`src/rtl/ar_seq_ctrl.sv`:
```
// Sequencer for the AR MAC datapath: clear, coefficient load, history priming, then streaming.
// Control bus and in_ready are decoded combinationally from state; out_valid tracks one prediction per accepted RUN sample.
module ar_seq_ctrl #(
    parameter int DW        = 32,
    parameter int MAX_ORDER = 9
) (
    input  logic          clk,
    input  logic          rst,
    input  logic          cfg_start,
    input  logic [31:0]   cfg_p_order,
    input  logic          cfg_stop,
    output logic          cfg_err,
    input  logic [DW-1:0] in_data,
    input  logic          in_valid,
    output logic          in_ready,
    output logic [1:0]    ar_control,
    output logic [DW-1:0] ar_data_in,
    output logic [31:0]   ar_p_order,
    output logic          out_valid,
    input  logic          out_ready,
    output logic          busy
);

    localparam int CW = $clog2(MAX_ORDER + 1);

    localparam logic [1:0] CTL_RUN   = 2'b00;
    localparam logic [1:0] CTL_STALL = 2'b01;
    localparam logic [1:0] CTL_INIT  = 2'b10;
    localparam logic [1:0] CTL_CLEAR = 2'b11;

    typedef enum logic [2:0] {
        S_CLEAR,
        S_IDLE,
        S_LOAD,
        S_PRIME,
        S_RUN
    } state_t;

    state_t          r_state;
    logic            r_start_pend;
    logic [CW-1:0]   r_prime_cnt;
    logic [31:0]     r_p_order;
    logic            r_out_valid;
    logic            r_cfg_err;

    logic            w_order_ok;
    logic            w_accept;
    logic            w_stoppable;

    assign w_order_ok  = (cfg_p_order != 32'd0) && (cfg_p_order <= 32'(MAX_ORDER));
    // A RUN accept needs room for the new prediction: either none pending or the pending one leaves now.
    assign w_accept    = in_valid && (!r_out_valid || out_ready);
    assign w_stoppable = (r_state == S_LOAD) || (r_state == S_PRIME) || (r_state == S_RUN);

    always_comb begin
        ar_control = CTL_STALL;
        in_ready   = 1'b0;
        case (r_state)
            S_CLEAR: ar_control = CTL_CLEAR;
            S_IDLE:  ar_control = CTL_STALL;
            S_LOAD:  ar_control = CTL_INIT;
            S_PRIME: begin
                ar_control = in_valid ? CTL_INIT : CTL_STALL;
                in_ready   = in_valid;
            end
            S_RUN: begin
                ar_control = w_accept ? CTL_RUN : CTL_STALL;
                in_ready   = w_accept;
            end
            default: ar_control = CTL_CLEAR;
        endcase
    end

    always_ff @(posedge clk or posedge rst) begin
        if (rst) begin
            r_state      <= S_CLEAR;
            r_start_pend <= 1'b0;
            r_prime_cnt  <= '0;
            r_p_order    <= '0;
            r_out_valid  <= 1'b0;
            r_cfg_err    <= 1'b0;
        end else begin
            r_cfg_err <= 1'b0;
            if (cfg_start) begin
                if (w_order_ok) begin
                    r_p_order    <= cfg_p_order;
                    r_prime_cnt  <= cfg_p_order[CW-1:0];
                    r_start_pend <= 1'b1;
                    r_state      <= S_CLEAR;
                    r_out_valid  <= 1'b0;
                end else begin
                    r_cfg_err <= 1'b1;
                    // A rejected start while idle leaves the datapath untouched.
                    if (r_state != S_IDLE) begin
                        r_start_pend <= 1'b0;
                        r_state      <= S_CLEAR;
                        r_out_valid  <= 1'b0;
                    end
                end
            end else if (cfg_stop && w_stoppable) begin
                r_state     <= S_IDLE;
                r_out_valid <= 1'b0;
            end else begin
                case (r_state)
                    S_CLEAR: begin
                        r_state      <= r_start_pend ? S_LOAD : S_IDLE;
                        r_start_pend <= 1'b0;
                    end
                    S_LOAD:  r_state <= S_PRIME;
                    S_PRIME: begin
                        if (in_valid) begin
                            r_prime_cnt <= r_prime_cnt - CW'(1);
                            if (r_prime_cnt == CW'(1)) begin
                                r_state <= S_RUN;
                            end
                        end
                    end
                    S_RUN: begin
                        if (w_accept) begin
                            r_out_valid <= 1'b1;
                        end else if (out_ready) begin
                            r_out_valid <= 1'b0;
                        end
                    end
                    default: ;
                endcase
            end
        end
    end

    assign ar_data_in = in_data;
    assign ar_p_order = r_p_order;
    assign out_valid  = r_out_valid;
    assign cfg_err    = r_cfg_err;
    assign busy       = (r_state == S_CLEAR) || (r_state == S_LOAD) || (r_state == S_PRIME);

endmodule

```
`config.mk`:
```
export PLATFORM = asap7
export DESIGN_NAME = ar_seq_ctrl
export DESIGN_NICKNAME = d
export VERILOG_FILES = /design/src/rtl/ar_seq_ctrl.sv
export SDC_FILE = /design/constraint.sdc
export NUM_CORES = 1
export LEC_CHECK = 0
export BUFFER_PORTS_ARGS = -buffer_cell BUFx2_ASAP7_75t_R
export CORE_MARGIN = 1
export CORE_UTILIZATION = 42
export CORNER = BC
export DETAILED_ROUTE_END_ITERATION = 8
export PLACE_DENSITY = 0.77
export SYNTH_ARGS = -nofsm -noshare
export SYNTH_HDL_FRONTEND = slang
export SYNTH_SLANG_ARGS = --single-unit
```
`constraint.sdc`:
```
# times in ps, capacitances in fF
create_clock -name clk -period 190 [get_ports clk]
set_input_delay 19 -clock clk [delete_from_list [all_inputs] [get_ports clk]]
set_output_delay 19 -clock clk [all_outputs]
set_load 2 [all_outputs]
```
==> impl_metrics.yaml, run 1 <==
run_status:
  status: "completed"
sta:
  rsz0062_at_grt: "yes"
  fin_skew_ps: 3.00
  tightest_slew_ps: 97.0
  hold_viol_final: 0
  relSlewSlack_pct: 69.7
  fin_crit_ps: 188
  finalSetupViolCount: 0
  worst_slack_ps: 2.10
  fin_tns_setup_ps: 0
  drv_slew: 0
  fin_crit_sh_pct: 98.9
  max_freq_ghz: 5.32
grt:
  grt_max_degree: 43
  grt_pass1_wl_um: 966
  grt_pass1_vias: 2239
  overflow: 0
  grt_usage_pct: 6.49
floorplan:
  die_h_um: 10.7
  core_um2: 72.3
  rows: 31
  io_pins: 140
  die_w_um: 10.7
  start_util_pct: 43.9
  dieArea_um2: 114
place:
  place_hpwl_um: 472
  gp_congestion: 0.522
  dp_slack_ps: -7.70
  post-place-cells: 397
  io_buffers: 75
detailed_routing:
  wl_per_cell_um: 1.49
  drc: 0
  wl_m2_um: 224
  drtIter0Drc: 76
  ant_nets: 0
  routed_wl_um: 614
  route.m3.wl_um: 274
  wl_m4_um: 68
  viasPerCell: 5.69
  first_pass_iters: 3
  dr_total_vias: 2350
yosys:
  ys_seq_area_share_pct: 50.1
  synthArstFlopShare_pct: 100
  ys.flop_type: "DFFASRHQNx1"
  synth_cell_types: 27
  avgSynthCellArea_um2: 0.135
  ys_ff_latch: 42
  yosys_warnings: 1
  syn_area_um2: 31.8
  syn_inst: 235
pwr:
  finalPower_mw: 0.725
  ir_worst_vdd_mv: 5.57
  p_per_area_nw_per_um2: 17300
  static-leakage-power_nw: 22.6
final_layout:
  final_util_pct: 57.8
  layout_commonest_cell: "BUFx2"
  final_cell_mix: "BUFx2, INVx1, DFFASRHQNx1, TIEHIx1, BUFx3"
  stdcell_count: 413
  diodes: 0
  nNetsFinal: 421
  drive_gt1_share_pct: 46.4
  area_growth_pct: 31.7
clock_tree:
  cts.path.max_buffers: 2
  clockRootBuffer: "BUFx2"
  cts.clk_slew.worst_paths_ps: 27
  cts.sinks: 42
  cts_tree: "done"
  numCtsBuffers: 5
  htree_levels: 2
  clk_latency_ps: 38
worst_setup_path:
  path_max_fanout: 6
  required_ps: 225
  worstPathArrival_ps: 223
  critPathCaptureType: "flip-flop"
  crit_type: "flip-flop to flip-flop"
  start_kind: "flip-flop"
hold_path:
  holdCritPathClass: "input port to asynchronous set/reset pin"
job:
  maxCapViolations: 0
-- path summary, 6_finish.rpt --
path / start / to / depth (start not counted) / slack (ps)
max reg2reg: r_state[0] / r_prime_cnt[3] / 7 / 2
min: rst / ar_p_order[16] / 3 / 4
max: r_state[0] / r_prime_cnt[3] / 7 / 2
max in group asynchronous: rst / r_prime_cnt[3] / 3 / 157
min in group clk: cfg_p_order[0] / r_prime_cnt[0] / 4 / 7
min reg2reg: r_start_pend / r_start_pend / 1 / 44
-- metal layers --
layer	global-route usage, %	vias to the layer above	share of wire [%]
M1	-	901	-
M2	14.3	1203	36
M3	11.7	143	45
M4	2.78	99	11
M5	3.26	4	7.3
M6	0.115	0	0
M7	0	-	0
-- repair_timing --
item	in CTS	in global routing
setup buffers	7	3
gates resized for setup	3	3
hold buffers	2	0
pin swaps	2	7
setup endpoints to repair	3	6
hold endpoints to repair	2	0
-- cells by family (layout without fill, tap and decap cells) --
kind of cell	Yosys count	in the layout	synth area share, %
buffers and inverters	86	161	16.3
and+or+nand+nor	70	70	20.2
DFF	42	42	50.1
AOI/OAI and AO/OA	36	36	13.3
other	1	42	0.138
-- cells in the mapped netlist (3+ instances only) --
master | instances | area, um^2
AND2x2 | 30 | 2.62
AND3x1 | 7 | 0.612
AND4x1 | 3 | 0.306
AO21x1 | 6 | 0.525
AO22x1 | 4 | 0.525
AOI21x1 | 5 | 0.583
BUFx2 | 37 | 2.70
BUFx3 | 3 | 0.262
DFFASRHQNx1 | 42 | 15.9
INVx1 | 44 | 1.92
NAND2x1 | 8 | 0.700
NOR2x1 | 7 | 0.612
OA211x2 | 5 | 0.583
OA21x2 | 7 | 0.714
OAI21x1 | 3 | 0.350
OR4x1 | 6 | 0.612
OR5x1 | 4 | 0.467
-- power breakdown --
group	leakage (nW)	switching (mW)	internal, mW
Combinational	17.5	0.132	0.151
Clock	0.674	0.104	0.107
Sequential	4.39	0.0106	0.221
Total	22.6	0.246	0.479
-- registers in the layout (all words and copies together) (netlist names) --
register / flops
ar_p_order: 32
r_prime_cnt: 4
r_state: 3
cfg_err: 1
out_valid: 1
r_start_pend: 1
-- critical path: stages (launching register included) --
cell and delay [ps]:
DFFASRHQNx1 55, BUFx3 21, BUFx6f 13, OR4x1 30, OAI22x1 16, BUFx3 21
OAI21x1 8, AO22x1 20
-- final cells by class --
class                           count  area [um^2]
Fill cell                         409         30.5
Tap cell                           62         1.81
Tie cell                           42         1.84
Clock buffer                        7        0.831
Inverter                           44         1.92
Multi-Input combinational cell    106         10.7
Timing Repair Buffer              110         8.78
Sequential cell                    42         15.9
-- stage by stage --
step	hold slack, ps	instance area [um^2]
floorplan	22.8	33.5
global placement	38.0	40.1
detailed placement	38.0	40.1
CTS	5.79	41.6
global route	5.54	41.8
finish	4.06	41.8
Power figures use the tool's default switching activity.
==> run 2, diff against run 1 <==
--- a/config.mk
+++ b/config.mk
@@ -11,6 +11,7 @@
 export CORNER = BC
 export DETAILED_ROUTE_END_ITERATION = 8
 export PLACE_DENSITY = 0.77
+export REMOVE_ABC_BUFFERS = 1
 export SYNTH_ARGS = -nofsm -noshare
 export SYNTH_HDL_FRONTEND = slang
 export SYNTH_SLANG_ARGS = --single-unit
==> run 2 against run 1 <==
  * The flow now finishes with violations (negative setup slack)
  * Combinational power shrank 13%
  * Clock power decreased by 25%
  * Register-to-register slack better by 2 ps
  * Cell count shrank 0.24%
  * Non-clock buffer count is 2 lower
  * Critical path depth decreased by 2
  * Design area shrank 1.2%
  * Total power shrank 12%
  * Via count is 2.2% higher
  * Clock skew rose by 0.27 ps
  * First-iteration DRC count rose by 38%
  * Critical path type is now flip-flop to output pin
  * Largest power group unchanged
==> impl_metrics.yaml, run 2 (synthesis gave the netlist of run 1 again) <==
run_status:
  status: "complete, but fails checks"
  violations: "negative setup slack"
grt:
  grt_max_degree: 43
  grt_pass1_wl_um: 1100
  grt_usage_pct: 7.69
  overflow: 0
  grt_pass1_vias: 2330
final_layout:
  nNetsFinal: 419
  largest_reg_flops: 32
  final_area_um2: 41.3
  stdcell_count: 412
  layout_commonest_cell: "BUFx2"
  diodes: 0
  final_util_pct: 57.2
  drive_gt1_share_pct: 46.6
  area_growth_pct: 30.2
  final_cell_mix: "BUFx2, INVx1, DFFASRHQNx1, TIEHIx1, AND2x2"
pwr:
  netSwitchingPower_mw: 0.243
  pwr-share-comb_pct: 38.7
  p_per_area_nw_per_um2: 15400
  ir_worst_vdd_mv: 4.67
  share_seq_of_total_power_pct: 36.5
  internal_power_mw: 0.394
  p_clk_share_pct: 24.8
  switching_share_pct: 38.2
  static-leakage-power_nw: 22.3
worst_setup_path:
  required_ps: 171
  r2r_cells: 7
  crit_top_cell: "BUFx3"
  critPathTopFamily: "flip-flops"
  crit_cells: 5
  crit_type: "flip-flop to output pin"
  worstPathArrival_ps: 175
  critPathMaxStageDelay_ps: 52
  start_kind: "flip-flop"
  crit_chain: "INVx1 -> BUFx3 -> AND4x1 -> OA21x2 -> BUFx3"
  slowest_stage: "DFFASRHQNx1"
  path_max_fanout: 3
  critPathCaptureType: "output pin"
  crit_buf_inv: 3
sta:
  fin_crit_ps: 194
  fin_crit_sh_pct: 102
  relSlewSlack_pct: 69.5
  finalSetupViolCount: 1
  max_freq_ghz: 5.16
  tightest_slew_ps: 97.4
  fin_hold_ws_ps: 2.84
  rsz0062_at_grt: "yes"
  drv_slew: 0
  fin_skew_ps: 3.27
  hold_viol_final: 0
  worst_slack_ps: -3.71
place:
  dp_slack_ps: -13.2
  place_hpwl_um: 569
  post-place-cells: 394
  io_buffers: 75
  placed_cell_area_um2: 39.8
  gp_congestion: 0.516
floorplan:
  io_pins: 140
  core_um2: 72.3
  dieArea_um2: 114
  start_util_pct: 43.9
  die_w_um: 10.7
  rows: 31
  die_h_um: 10.7
clock_tree:
  numCtsBuffers: 5
  cts.sinks: 42
  htree_levels: 2
  clk_latency_ps: 39
  clockRootBuffer: "BUFx2"
  cts_tree: "done"
  cts.clk_slew.worst_paths_ps: 27
  cts.path.max_buffers: 2
detailed_routing:
  drc: 0
  first_pass_iters: 3
  wl_per_cell_um: 1.76
  dr_total_vias: 2402
  routed_wl_um: 725
  viasPerCell: 5.83
  ant_nets: 0
  drtIter0Drc: 105
job:
  maxCapViolations: 0
hold_path:
  holdCritPathClass: "input port to asynchronous set/reset pin"
run 2: changes by cell type in the layout (fill, tap and decap cells not counted), sizes merged:
cell | before | now
BUF | 117 | 114
INV | 44 | 46
run 2: stage by stage:
stage | power, mW | setup TNS [ps]
global route | 0.661 | -14.7
finish | 0.637 | -3.71
global placement | 0.465 | -172
CTS | 0.634 | -5.09
detailed placement | 0.466 | -203
floorplan | 0.377 | -397
run 2: worst paths after layout:
kind                                startpoint        endpoint  slack (ps)
worst max-delay path                r_state[2]        in_ready          -4
worst max register to register      r_state[1]    r_start_pend           4
min in group clk                cfg_p_order[2]   ar_p_order[2]           7
worst min register to register    r_start_pend    r_start_pend          46
worst min-delay path                       rst  ar_p_order[14]           3
max in group asynchronous                  rst  ar_p_order[30]         160
run 2: layer usage:
metal  wire length (um)  track usage (%)
M3                  264             11.7
M7                    0                0
M5                   81             3.60
M4                   92             4.11
M2                  244             16.6
M6                   41             4.42
run 2: power groups by stage:
stage               Clock, mW  Sequential (mW)  Combinational [mW]
detailed placement          0            0.242               0.224
global placement            0            0.242               0.223
finish                  0.158            0.232               0.246
CTS                     0.163            0.232               0.239
global route            0.172            0.233               0.256
floorplan                   0            0.250               0.127
run 2: worst reg2reg max path, stage by stage (launching register included):
cell and delay, ps:
DFFASRHQNx1 53, BUFx3 21, BUFx3 14, AND4x1 23
NAND2x1 9, BUFx3 16, OA211x2 27, AOI21x1 10
run 2: area by class of cell:
cell class,instances,area (um^2)
Fill cell,395,31.0
Sequential cell,42,15.9
Multi-Input combinational cell,106,10.6
Timing Repair Buffer,108,8.62
Inverter,44,1.94
Tie cell,42,1.84
Tap cell,62,1.81
Clock buffer,6,0.437
Clock inverter,2,0.160
run 2: what timing repair did:
action / in CTS / in global routing
setup buffers: 4 / 3
gates cloned: 0 / 0
hold buffers: 4 / 0
endpoints found under the hold margin: 4 / 0
setup endpoints to repair: 3 / 5
pin swaps: 1 / 6
gates resized for setup: 3 / 2
